`config.mk`:
```
export PLATFORM = ihp-sg13g2
export DESIGN_NAME = instr_fetch_queue
export DESIGN_NICKNAME = d
export VERILOG_FILES = /design/src/rtl/instr_fetch_queue_pkg.sv /design/src/rtl/fetch_fifo.sv /design/src/rtl/instr_fetch_queue.sv
export SDC_FILE = /design/constraint.sdc
export NUM_CORES = 1
export LEC_CHECK = 0
export ABC_AREA = 1
export BUFFER_PORTS_ARGS = -buffer_cell sg13g2_buf_4
export CAP_MARGIN = 20
export CORE_UTILIZATION = 25
export DETAILED_ROUTE_END_ITERATION = 8
export SYNTH_ARGS = -nofsm -noshare
export SYNTH_HDL_FRONTEND = slang
export SYNTH_SLANG_ARGS = --single-unit
```
`constraint.sdc`:
```
create_clock -name clk -period 4.8 [get_ports clk]
set_clock_uncertainty 0.15 [all_clocks]
set_input_delay 1.2 -clock clk [delete_from_list [all_inputs] [get_ports clk]]
set_output_delay 1.2 -clock clk [all_outputs]
set_load 0.02 [all_outputs]
```
`src/rtl/instr_fetch_queue_pkg.sv`:
```
// Shared constants and types for the instruction fetch queue: memory window
// defaults, the NOP used for faulted fetches, FSM encodings and the entry layout.
package instr_fetch_queue_pkg;

    localparam logic [31:0] IMEM_BASE_DEFAULT = 32'h0100_0000;
    localparam logic [31:0] IMEM_LAST_DEFAULT = 32'h0100_07FC;
    localparam logic [31:0] NOP_INSTR         = 32'h0000_0013;

    typedef enum logic [1:0] {
        ST_IDLE    = 2'd0,
        ST_REQ     = 2'd1,
        ST_DISCARD = 2'd2
    } fetch_state_t;

    // 65-bit queue entry, fault flag in the MSB.
    typedef struct packed {
        logic        err;
        logic [31:0] addr;
        logic [31:0] data;
    } fetch_entry_t;

    function automatic logic fetch_addr_ok(input logic [31:0] addr,
                                           input logic [31:0] lo,
                                           input logic [31:0] hi);
        return (addr >= lo) && (addr <= hi) && (addr[1:0] == 2'b00);
    endfunction

endpackage

```
`src/rtl/fetch_fifo.sv`:
```
// First-word-fall-through queue with a synchronous flush that discards the
// same-cycle push and pop.
module fetch_fifo #(
    parameter int DEPTH = 4,
    parameter int WIDTH = 65,
    localparam int AW = $clog2(DEPTH)
) (
    input  logic             clk,
    input  logic             rst,
    input  logic             flush,
    input  logic             push,
    input  logic [WIDTH-1:0] push_data,
    input  logic             pop,
    output logic [WIDTH-1:0] pop_data,
    output logic             empty,
    output logic             full,
    output logic [AW:0]      count
);

    logic [WIDTH-1:0] mem [DEPTH];
    logic [AW-1:0]    wr_ptr;
    logic [AW-1:0]    rd_ptr;
    logic             do_push;
    logic             do_pop;

    assign empty    = (count == '0);
    assign full     = (count == (AW+1)'(DEPTH));
    assign do_push  = push && !full;
    assign do_pop   = pop && !empty;
    assign pop_data = mem[rd_ptr];

    always_ff @(posedge clk) begin
        if (rst || flush) begin
            wr_ptr <= '0;
            rd_ptr <= '0;
            count  <= '0;
        end else begin
            if (do_push) wr_ptr <= wr_ptr + AW'(1);
            if (do_pop)  rd_ptr <= rd_ptr + AW'(1);
            count <= count + (AW+1)'(do_push) - (AW+1)'(do_pop);
        end
    end

    // Storage carries no reset; empty masks stale contents.
    always_ff @(posedge clk) begin
        if (do_push && !flush && !rst) mem[wr_ptr] <= push_data;
    end

endmodule

```
`src/rtl/instr_fetch_queue.sv`:
```
// Fetch front end: captures the PC, issues one instruction-memory read at a
// time, faults out-of-window addresses, and buffers results for decode.
module instr_fetch_queue
    import instr_fetch_queue_pkg::*;
#(
    parameter int          DEPTH     = 4,
    parameter logic [31:0] IMEM_BASE = IMEM_BASE_DEFAULT,
    parameter logic [31:0] IMEM_LAST = IMEM_LAST_DEFAULT,
    localparam int         CW        = $clog2(DEPTH) + 1
) (
    input  logic          clk,
    input  logic          rst,
    input  logic [31:0]   pc_addr,
    input  logic          redirect,
    output logic          fetch_hold,
    output logic          mem_req,
    output logic [31:0]   mem_addr,
    input  logic          mem_ack,
    input  logic [31:0]   mem_rdata,
    output logic          inst_valid,
    input  logic          inst_ready,
    output logic [31:0]   inst_data,
    output logic [31:0]   inst_addr,
    output logic          inst_err,
    output fetch_state_t  dbg_state,
    output logic [CW-1:0] dbg_count
);

    // Handshakes: decode takes the head when inst_valid && inst_ready in the
    // same cycle; memory holds mem_req/mem_addr until the cycle mem_ack=1.

    fetch_state_t state;
    fetch_entry_t push_entry;
    fetch_entry_t head;
    logic         capture;
    logic         addr_ok;
    logic         push;
    logic         pop;
    logic         fifo_empty;
    logic         fifo_full;
    logic [CW-1:0] fifo_count;

    assign addr_ok = fetch_addr_ok(pc_addr, IMEM_BASE, IMEM_LAST);

    // Captures happen only in IDLE, so nothing is in flight and one free
    // slot is enough to guarantee the eventual push lands.
    assign capture    = !rst && (state == ST_IDLE) && !redirect && !fifo_full;
    assign fetch_hold = !capture;

    assign push = (capture && !addr_ok)
               || ((state == ST_REQ) && mem_ack && !redirect);
    assign pop  = inst_valid && inst_ready;

    always_comb begin
        push_entry = '{err: 1'b1, addr: pc_addr, data: NOP_INSTR};
        if (state == ST_REQ) begin
            push_entry = '{err: 1'b0, addr: mem_addr, data: mem_rdata};
        end
    end

    fetch_fifo #(
        .DEPTH (DEPTH),
        .WIDTH ($bits(fetch_entry_t))
    ) u_fifo (
        .clk       (clk),
        .rst       (rst),
        .flush     (redirect),
        .push      (push),
        .push_data (push_entry),
        .pop       (pop),
        .pop_data  (head),
        .empty     (fifo_empty),
        .full      (fifo_full),
        .count     (fifo_count)
    );

    assign inst_valid = !fifo_empty;
    assign inst_data  = head.data;
    assign inst_addr  = head.addr;
    assign inst_err   = !fifo_empty && head.err;
    assign dbg_state  = state;
    assign dbg_count  = fifo_count;

    always_ff @(posedge clk) begin
        if (rst) begin
            state    <= ST_IDLE;
            mem_req  <= 1'b0;
            mem_addr <= IMEM_BASE;
        end else begin
            case (state)
                ST_IDLE: begin
                    if (capture && addr_ok) begin
                        state    <= ST_REQ;
                        mem_req  <= 1'b1;
                        mem_addr <= pc_addr;
                    end
                end
                ST_REQ: begin
                    if (mem_ack) begin
                        state   <= ST_IDLE;
                        mem_req <= 1'b0;
                    end else if (redirect) begin
                        state <= ST_DISCARD;
                    end
                end
                ST_DISCARD: begin
                    if (mem_ack) begin
                        state   <= ST_IDLE;
                        mem_req <= 1'b0;
                    end
                end
                default: begin
                    state   <= ST_IDLE;
                    mem_req <= 1'b0;
                end
            endcase
        end
    end

endmodule

```
# --- Yosys cells after proc, flatten, opt, wreduce, memory -nomap -nowiden ---
# Memories as Yosys holds them, arrays and structs flattened. A register that Yosys moved wholly into a read port is not among the register bits.
# Index checks and enable logic that the tools add are counted.
totals:
  mem_count: 1
  ram_bits: 260
  in_bits: 69
  reg_bits: 42
  wordCells: 63
  output_inout_bits: 105
classes:
  magnitude_cmp: 2
  mux: 13
  n_eq_ne: 7
  reduce_logical: 30
  addsub: 4
memory_table:
  columns: ["memory", "depth", "width", "rd", "rd_clocked_by_memory_dff", "wr", "line_no", "source"]
  rows:
  - ["u_fifo.mem", 4, 65, 1, 1, 1, "fetch_fifo.sv:20", "logic [WIDTH-1:0] mem [DEPTH];"]
ops:
  columns: ["operator", "count"]
  rows:
  - ["65-bit two-way mux", 1]
  - ["32-bit by 25-bit greater-or-equal comparator with 1-bit output (second input constant)", 1]
  - ["32-bit by 25-bit <= comparator with 1-bit output (second input constant)", 1]
  - ["1-bit logical AND", 15]
  - ["2-bit two-way mux", 6]
  - ["1-bit zero test", 6]
  - ["2-bit case mux with 3 select lines", 1]
  - ["2-bit by 1-bit adder with 2-bit output (second input constant)", 2]
  - ["2-bit zero test", 2]
  - ["1-bit two-way mux", 4]
  - ["2-bit by 1-bit != test with 1-bit output (second input constant)", 2]
  - ["2-bit AND reduction", 2]
  - ["3-bit by 1-bit adder with 3-bit output", 1]
  - ["3-bit equality test (second input constant)", 1]
  - ["3-bit zero test", 1]
  - ["3-bit != test (second input constant)", 1]
  - ["3-bit AND reduction", 1]
  - ["3-bit by 1-bit subtractor with 3-bit output", 1]
  - ["2-bit by 1-bit equality test with 1-bit output (second input constant)", 1]
  - ["2-bit equality test (second input constant)", 1]
  - ["1-bit logical OR", 2]
  - ["2-bit != test (second input constant)", 1]
  - ["1-bit case mux with 2 select lines", 1]
  - ["2-bit OR reduction", 1]

# --- Logic depth before layout (Yosys ltp) ---
# Gate-level depths: netlist of the first run.
depth:
  ltp_word: 11
  ltp_mapped: 14

# --- By module ---
# From an unflattened synthesis of the first run, not the netlist that was laid out.
unflattened:
  hier_cells: 1596
  hier_area_um2: 26349.9
modules_own_cells:
  columns: ["mod", "area_each_um2", "cells_per_inst", "instances"]
  rows:
  - ["fetch_fifo", 22559.6, 1336, 1]
  - ["instr_fetch_queue", 3790.3, 260, 1]

# --- Least setup slack after synthesis of the first run ---
# No wires, ideal clock.
synth_path:
  path_type: "input to output"
  startpoint: "in rst"
  endpoint: "out fetch_hold"
  cell_stages: 6
  path_buffers: 2
  required_ns: 3.450
  setup_slack_ns: 1.653
  arrival_ns: 1.797
  cell_sequence: "buf_8 nor2_2 inv_2 nor4_2 buf_4 inv_1"
synth_via:
  elab_chain_len: 5
synth_lines:
  columns: ["item", "line_no", "source"]
  rows:
  - ["start: declaration", "instr_fetch_queue.sv:12", "input logic rst,"]
  - ["1-bit zero test", "instr_fetch_queue.sv:47", "assign capture = !rst && (state == ST_IDLE) && !redirect && !fifo_full;"]
  - ["1-bit logical AND (3 in series)", "instr_fetch_queue.sv:47", null]
  - ["1-bit zero test", "instr_fetch_queue.sv:48", "assign fetch_hold = !capture;"]
  - ["end: declaration", "instr_fetch_queue.sv:15", "output logic fetch_hold,"]
# Every way passes these cells.

==> results by group, run 1 <==
Run status
  • Status: complete, no violations

Final layout
  • # fillers: 6710
  • Multi-input gate area: 9034 µm²
  • Post-route cell area: 32390 µm²
  • Most frequent cells in the layout: nand2_1 (472), dfrbpq_1 (304), tiehi (304), o21ai_1 (295), buf_4 (173)
  • Nets: 2202
  • Diode count: 0
  • Fin util: 31.71%
  • Most common cell after layout, fill and taps aside: nand2_1
  • Fin cells: 2133
  • Reg area: 14890 µm²
  • Area growth from synthesis to layout: 24.96%
  • Fraction of layout cells with a size suffix above 1: 10.74%

Timing
  • Number of setup violations in the final report: 0
  • Clock period minus worst slack: 3425 ps
  • Relative slew slack: 79.72%
  • F_max: 292.0 MHz
  • WHS: 137.4 ps
  • Setup TNS: 0 ps
  • Final hold vios: 0
  • RSZ-0062 raised after global routing: false
  • Worst-Margin Slew: 508.5 ps
  • PnR worst setup slack: 1375 ps
  • Final Slew Violations: 0
  • Pins over their fanout limit: 0
  • Tcrit/Tclk final: 71.34%

Critical path
  • Critical path peak fanout: 8
  • Startpoint Class: flip-flop
  • CP required: 3450 ps
  • Reg2reg path depth: 13
  • Crit path capture: inst_data[22]
  • Worst r2r src: dbg_state[0]
  • R2R setup slack: 2280 ps
  • Worst EP arrival: 2070 ps
  • Crit Path Class: flip-flop to output pin
  • CP endpoint kind: output pin
  • RR Endpoint: u_fifo.mem[2][56]

Yosys
  • #FFs+latches synth: 304
  • Syn_area_per_cell: 16.59 µm²
  • Cell taking the most area after synthesis: dfrbpq_1
  • Syn Inst Count: 1562
  • Share of the synthesized area in the top cell type: 57.47%
  • Top post-synthesis cells by area: dfrbpq_1 (57%), nand2_1 (13%), o21ai_1 (10%), a21oi_1 (5.0%), buf_8 (4.2%)
  • Yosys warnings: 1
  • Synth unique cells: 22
  • Sequential share of the synthesized area: 57.47%
  • Post-Syn Area: 25920 µm²

Placement
  • DP Worst Slack: 1280 ps
  • DPL Wire Length: 45200 µm
  • Placed Cells: 2084
  • Placed instance area: 30160 µm²
  • RePlAce Congestion: 0.5736
  • Port buffer count: 173

CTS
  • Total CTS buffers: 47
  • H-Tree Depth: 3
  • Clock slew at reported path FFs: 20 ps
  • Total clock sinks: 304
  • Post_cts resized: 0
  • CTS Buffer Depth: 3
  • CTS tree: built
  • Post-CTS Setup Bufs: 0
  • Worst-Skew Late Latency: 270 ps
  • Clock root buffer: buf_16
  • Hold buffers post-CTS: 0

Global routing
  • Total global routing overflow: 0
  • Number of global-route vias before repair: 12480
  • Largest net degree at the start of global routing: 9
  • GRT Total Usage: 5.685%
  • Initial antenna violation count: 0
  • Global-route wire length before repair: 85490 µm

Pwr
  • P per Cell Area: 191.5 nW/µm²
  • Final Total Pwr: 6.201 mW
  • Leakage: 4522 nW
  • Worst vdd ir: 0.003729 V

Routing
  • Via total after detailed routing: 11830
  • DRT antenna net count: 0
  • Via density: 5.547
  • Total Routed Length: 56230 µm
  • Initial drt markers: 428
  • Remaining DRCs: 0
  • Drt wl/cell: 26.36 µm
  • 1st-pass router iterations: 4

Die
  • Die ar.: 127400 µm²
  • Tap cells: 0
  • I/O Pins: 174
  • Width of the die: 357.0 µm
  • Die Y: 357.0 µm
  • Core box area: 102100 µm²
  • Rows: 84
  • Initial core utilization: 25.38%

Worst hold path
  • Hold Crit Class: flip-flop to flip-flop

Job
  • Max-cap violations: 0
==> metal layers <==
metal	GRT usage [%]	routed length (µm)	vias up	share of wire, %
Metal1	-	-	6327	-
Metal2	10.78	23870	5349	42
Metal3	11.73	31770	154	56
Metal4	0	591	2	1.1
Metal5	0	5	-	0.0089
==> kinds of logic (layout without fill, tap and decap cells) <==
kind of cell,after synthesis,count (layout),synth area share (%)
simple gates,579,579,16.80
compound gates,503,503,18.05
flops,304,304,57.47
buf+inv,175,443,7.653
other cells,1,304,0.02801
==> how the worst min path moves through the flow <==
stage	startpoint	end	depth (start not counted)
after global placement	u_fifo.mem[0][64]	u_fifo.mem[0][64]	2
after global routing	u_fifo.mem[0][18]	u_fifo.mem[0][18]	2
final	u_fifo.mem[3][21]	u_fifo.mem[3][21]	2
after floorplan	u_fifo.mem[0][64]	u_fifo.mem[0][64]	2
after detailed placement	u_fifo.mem[1][36]	u_fifo.mem[1][36]	2
after CTS	u_fifo.mem[3][5]	u_fifo.mem[3][5]	2
==> power by group <==
part           switching (mW)  internal (mW)  total, mW
combinational           0.193          0.136      0.329
sequential             0.0399           3.58       3.62
clock                   0.765           1.48       2.25
==> final cells by class <==
class	count	area share [%]
Multi-Input combinational cell	1082	27.90
Timing Repair Buffer	343	11.58
Tie cell	304	6.813
Sequential cell	304	45.99
Inverter	51	0.8628
Clock buffer	49	6.863
==> sequential cells by signal, summed over array words and instances, names as in the netlist, named ones only <==
| name | flops |
|---|---|
| u_fifo.rd_ptr | 2 |
| u_fifo.wr_ptr | 2 |
| mem_req | 1 |
| dbg_state | 2 |
| mem_addr | 32 |
| u_fifo.count | 3 |
| u_fifo.mem | 260 |
==> synthesized netlist by cell type <==
library cell  count
buf_4             3
nor4_2            1
nor2_1           42
nor4_1            4
nor3_1           39
nand3_1           9
buf_1            58
o21ai_1         295
tiehi             1
buf_8            46
nand4_1           2
nor2b_1           4
dfrbpq_1        304
inv_2             1
nand2_1         472
a22oi_1          65
nand2b_1          4
nor3_2            1
nor2_2            1
inv_1            50
a21oi_1         143
buf_2            17
==> critical path, stage by stage, from the launching register on <==
cell      delay, ps
dfrbpq_1        270
inv_1           230
buf_1           250
buf_1           250
buf_1           260
buf_1           210
a21oi_1          70
a22oi_1         130
buf_4           140
No activity file was read; power rests on OpenSTA's default activity.
==> inputs of run 2 (changes only) <==
Clock period 4.8 ns to 3.1 ns, I/O delays scaled along.
==> results by group, run 2 (synthesis gave the netlist of run 1 again) <==
Run status
  • Status: complete, no violations

Critical path
  • Critical path, cell by cell: inv_1, nor2_1, inv_1, nor2_1, nand3_1, nand2_1, nand3_1, buf_8, buf_1, buf_1, o21ai_1
  • Slowest-stage cell, CP: nand3_1
  • Critical path depth: 11 (+3)
  • Startpoint Class: flip-flop
  • Worst EP arrival: 2730 ps (+660 ps)
  • Crit Path Class: flip-flop to flip-flop
  • Slowest stage delay, CP: 450 ps (+180 ps)
  • Critical path peak fanout: 8 (unchanged)
  • CP endpoint kind: flip-flop
  • CP delay by family, top: simple AND/OR/NAND/NOR gates
  • Reg2reg path depth: 11 (-2)
  • CP bufs+invs: 5 (-1)
  • CP required: 3080 ps (-370 ps)

Routing
  • 1st-pass router iterations: 4 (unchanged)
  • Routed length on Metal4: 780 µm (+32%)
  • Via total after detailed routing: 12010 (+1.5%)
  • Drt wl/cell: 26.48 µm (+0.43%)
  • Metal3 wire length: 31940 µm (+0.54%)
  • Remaining DRCs: 0 (unchanged)
  • Wl on Metal2: 24640 µm (+3.2%)
  • DRT antenna net count: 0 (unchanged)
  • Initial drt markers: 604 (+41%)
  • Total Routed Length: 57380 µm (+2.0%)
  • Via density: 5.544 (about the same)

CTS
  • Post_cts resized: 0 (unchanged)
  • Post-CTS Setup Bufs: 0 (unchanged)
  • H-Tree Depth: 3 (unchanged)
  • Hold buffers post-CTS: 0 (unchanged)
  • CTS Buffer Depth: 3 (unchanged)
  • Total CTS buffers: 47 (unchanged)
  • Worst-Skew Late Latency: 270 ps (about the same)
  • CTS tree: built
  • Clock root buffer: buf_16
  • Clock slew at reported path FFs: 30 ps (about the same)
  • Total clock sinks: 304 (unchanged)

Global routing
  • Number of global-route vias before repair: 12500 (+0.18%)
  • Global-route wire length before repair: 87000 µm (+1.8%)
  • Initial antenna violation count: 0 (unchanged)
  • Total global routing overflow: 0 (unchanged)
  • GRT Total Usage: 5.808% (+0.12 points)
  • Largest net degree at the start of global routing: 9 (unchanged)

Timing
  • Clock period minus worst slack: 2754 ps
  • Tcrit/Tclk final: 88.83%
  • Pins over their fanout limit: 0 (unchanged)
  • Relative slew slack: 78.23% (-1.5 points)
  • Worst-Margin Slew: 545.8 ps (+37.29 ps)
  • Setup TNS: 0 ps (unchanged)
  • Final Slew Violations: 0 (unchanged)
  • F_max: 363.2 MHz
  • Number of setup violations in the final report: 0 (unchanged)
  • RSZ-0062 raised after global routing: false
  • Final hold vios: 0 (unchanged)

Die
  • Die ar.: 127400 µm² (unchanged)
  • Initial core utilization: 25.38% (unchanged)
  • Width of the die: 357.0 µm (unchanged)
  • I/O Pins: 174 (unchanged)
  • Die Y: 357.0 µm (unchanged)
  • Tap cells: 0 (unchanged)
  • Rows: 84 (unchanged)
  • Core box area: 102100 µm² (unchanged)

Placement
  • Placed Cells: 2118 (+1.6%)
  • DPL Wire Length: 46360 µm (+2.6%)
  • Port buffer count: 173 (unchanged)
  • RePlAce Congestion: 0.5775 (+0.68%)

Pwr
  • Worst vdd ir: 0.003203 V (-14%)
  • Leakage: 4521 nW (about the same)
  • P per Cell Area: 293.1 nW/µm² (+53%)

Final layout
  • Area growth from synthesis to layout: 26.43%
  • Top flop regs: u_fifo.mem: 260 flops, mem_addr: 32 flops, u_fifo.count: 3 flops
  • Most frequent cells in the layout: nand2_1 (472), dfrbpq_1 (304), tiehi (304), o21ai_1 (295), buf_1 (183)
  • Fin cells: 2167 (+1.6%)
  • Fraction of layout cells with a size suffix above 1: 11.40% (+0.66 points)
  • Nets: 2236 (+1.5%)
  • Most common cell after layout, fill and taps aside: nand2_1
  • Diode count: 0 (unchanged)
  • Max reg flops: 260 (unchanged)
  • Top reg by flops: u_fifo.mem

Worst hold path
  • Hold Path Depth: 2 (unchanged)
  • Hold Crit Class: flip-flop to flip-flop

Job
  • Max-cap violations: 0 (unchanged)
-- run 2: where the power goes --
group          internal [mW]  switching, mW  total [mW]
clock network           2.30           1.18        3.48
registers               5.54         0.0631        5.60
logic                  0.213          0.304       0.517
total                   8.05           1.55        9.60
-- run 2: worst register-to-register path: cells and delay by family (launching register included) --
family,cells,stage delay (ps)
simple gates,5,1180
flops,1,230
compound gates,1,110
buf+inv,5,940
-- run 2: layout make-up --
| class | count | area [µm²] |
|---|---|---|
| fill | 6626 | 69350 |
| sequential | 304 | 14890 |
| multi-input combinational | 1082 | 9034 |
| timing repair buffer | 377 | 4131 |
| clock buffer | 49 | 2223 |
| tie | 304 | 2206 |
| inverter | 51 | 279.4 |
-- run 2: metrics by stage --
| stage | instance area [µm²] | hold slack [ps] | worst slack (ps) | power [mW] | util (%) |
|---|---|---|---|---|---|
| after floorplan | 28120 | 114.6 | 803.4 | 5.900 | - |
| after global placement | 30540 | 126.7 | 318.6 | 6.142 | 29.91 |
| after detailed placement | 30540 | 131.1 | 266.5 | 6.159 | 29.91 |
| after CTS | 32770 | 139.2 | 373.3 | 9.637 | 32.09 |
| after global routing | 32770 | 149.7 | 162.3 | 9.857 | 32.09 |
| final | 32770 | 137.3 | 346.3 | 9.604 | 32.09 |
-- run 2: per-layer routing --
metal	up-vias	global-route usage, %	part of all wire (%)
Metal1	6411	-	-
Metal2	5433	11.33	43
Metal3	168	11.74	56
Metal4	2	0	1.4
Metal5	-	0	0.030
-- run 2: path summary, 6_finish.rpt --
check / from / to / slack (ps)
max reg2reg: dbg_state[0] / u_fifo.mem[0][39] / 350
min: u_fifo.mem[1][33] / u_fifo.mem[1][33] / 140
min reg2reg: u_fifo.mem[1][33] / u_fifo.mem[1][33] / 140
max: dbg_state[0] / u_fifo.mem[0][39] / 350
==> inputs of run 3 (changes only) <==
Settings changed: CORE_ASPECT_RATIO set to 0.8.
==> results by group, run 3 (synthesis gave the netlist of run 1 again) <==
Timing
  • Clock period minus worst slack: 2663 ps (-90.69 ps)
  • Relative slew slack: 82.63% (+4.4 points)
  • Tcrit/Tclk final: 85.90% (-2.9 points)
  • Pins over their fanout limit: 0 (unchanged)
  • RSZ-0062 raised after global routing: false
  • Final hold vios: 0 (unchanged)
  • F_max: 375.5 MHz (+3.4%)
  • Number of setup violations in the final report: 0 (unchanged)
  • Final Slew Violations: 0 (unchanged)
  • Setup TNS: 0 ps (unchanged)
  • Worst-Margin Slew: 435.4 ps (-110.4 ps)

Routing
  • 1st-pass router iterations: 5 (+1)
  • Via total after detailed routing: 12140 (+1.0%)
  • Initial drt markers: 610 (+0.99%)
  • Via density: 5.651 (+1.9%)
  • Remaining DRCs: 0 (unchanged)
  • Wl on Metal2: 34190 µm (+39%)
  • Metal3 wire length: 23040 µm (-28%)
  • Drt wl/cell: 27.13 µm (+2.5%)
  • Total Routed Length: 58280 µm (+1.6%)
  • DRT antenna net count: 0 (unchanged)
  • Routed length on Metal4: 1048 µm (+34%)

CTS
  • H-Tree Depth: 3 (unchanged)
  • Post_cts resized: 0 (unchanged)
  • Post-CTS Setup Bufs: 0 (unchanged)
  • CTS tree: built
  • Clock slew at reported path FFs: 20 ps (about the same)
  • Clock root buffer: buf_16
  • Total CTS buffers: 47 (unchanged)
  • Worst-Skew Late Latency: 270 ps (about the same)
  • Total clock sinks: 304 (unchanged)
  • Hold buffers post-CTS: 0 (unchanged)
  • CTS Buffer Depth: 3 (unchanged)

Critical path
  • Worst EP arrival: 1740 ps (-990 ps)
  • Critical path, cell by cell: inv_1, buf_1, buf_1, buf_1, nand2_1, a22oi_1, buf_4
  • Startpoint Class: flip-flop
  • Crit Path Class: flip-flop to output pin
  • Slowest-stage cell, CP: buf_1
  • CP endpoint kind: output pin
  • Worst r2r src: u_fifo.count[2]
  • Critical path peak fanout: 8 (unchanged)
  • Slowest stage delay, CP: 260 ps (-190 ps)
  • CP required: 2170 ps (-910 ps)
  • CP most frequent cell: buf_1

Placement
  • DPL Wire Length: 46550 µm (+0.39%)
  • RePlAce Congestion: 0.4561 (-21%)
  • Port buffer count: 173 (unchanged)
  • Placed Cells: 2099 (-0.90%)

Die
  • Die ar.: 127600 µm² (+0.11%)
  • Tap cells: 0 (unchanged)
  • Core box area: 101900 µm² (-0.19%)
  • Initial core utilization: 25.43% (+0.047 points)
  • Die Y: 323.0 µm (-9.5%)
  • Rows: 75 (-11%)
  • I/O Pins: 174 (unchanged)
  • Width of the die: 395.0 µm (+11%)

Final layout
  • Fraction of layout cells with a size suffix above 1: 11.17% (-0.23 points)
  • Most common cell after layout, fill and taps aside: nand2_1
  • Area growth from synthesis to layout: 25.62%
  • Nets: 2217 (-0.85%)
  • Top reg by flops: u_fifo.mem
  • Fin util: 31.94% (-0.14 points)
  • Max reg flops: 260 (unchanged)
  • Diode count: 0 (unchanged)
  • Most frequent cells in the layout: nand2_1 (472), dfrbpq_1 (304), tiehi (304), o21ai_1 (295), buf_4 (173)
  • Fin cells: 2148 (-0.88%)
  • Top flop regs: u_fifo.mem: 260 flops, mem_addr: 32 flops, u_fifo.count: 3 flops

Global routing
  • Number of global-route vias before repair: 12390 (-0.91%)
  • GR Layer Usage Metal4: 0% (unchanged)
  • GR peak layer: Metal2
  • Global-route wire length before repair: 88220 µm (+1.4%)
  • Metal2 Usage GRT: 15.52% (+4.2 points)
  • Initial antenna violation count: 0 (unchanged)
  • Total global routing overflow: 0 (unchanged)
  • GRT Total Usage: 5.879% (+0.071 points)
  • Largest net degree at the start of global routing: 9 (unchanged)
  • Metal3 Usage GRT: 8.650% (-3.1 points)

Pwr
  • Worst vdd ir: 0.006924 V (+120%)
  • P per Cell Area: 294.7 nW/µm² (+0.53%)
  • Leakage: 4501 nW (-0.46%)

Worst hold path
  • Hold Crit Class: flip-flop to flip-flop
  • Hold_sp: u_fifo.mem[3][15]

Run status
  • Status: complete, no violations

Job
  • Max-cap violations: 0 (unchanged)
-- run 3: path summary, 6_finish.rpt --
| check | to | slack [ps] | depth (start not counted) |
|---|---|---|---|
| hold / removal | u_fifo.mem[3][15] | 140 | 2 |
| setup / recovery | inst_data[17] | 440 | 7 |
| setup reg to reg | u_fifo.mem[3][51] | 860 | 12 |
| hold reg to reg | u_fifo.mem[3][15] | 140 | 2 |
-- run 3: per-stage QoR --
| step | hold slack, ps | cell area (µm²) | power, mW | setup slack [ps] |
|---|---|---|---|---|
| 2_1_floorplan | 114.6 | 28120 | 5.900 | 803.4 |
| 3_3_place_gp | 125.2 | 30340 | 6.139 | 440.7 |
| 3_5_place_dp | 131.3 | 30340 | 6.152 | 390.7 |
| 4_1_cts | 138.8 | 32560 | 9.642 | 303.0 |
| 5_1_grt | 150.5 | 32560 | 9.845 | 186.4 |
| 6_report | 136.4 | 32560 | 9.594 | 437.0 |
-- run 3: worst max-delay path, delay by kind of cell (launching register included) --
kind	cells	cell delay (ps)
buffers and inverters	5	1020
DFF	1	240
AOI/OAI and AO/OA	1	110
and+or+nand+nor	1	90
-- run 3: layout make-up --
cell class              count  area, µm²
fillers                  6686      69370
flip-flops and latches    304      14890
clock buffers              49       2223
multi-input cells        1082       9034
repair buffers            358       3923
inverters                  51      279.4
tie cells                 304       2206
-- run 3: power by group --
part	switching [mW]	internal [mW]
combinational	0.296	0.211
clock	1.18	2.30
sequential	0.0596	5.54
total	1.54	8.05
-- run 3: layer usage --
| layer | part of all wire, % | vias to the layer above |
|---|---|---|
| Metal2 | 59 | 5598 |
| Metal3 | 40 | 175 |
| Metal4 | 1.8 | 0 |
| Metal1 | - | 6366 |
| Metal5 | 0 | - |
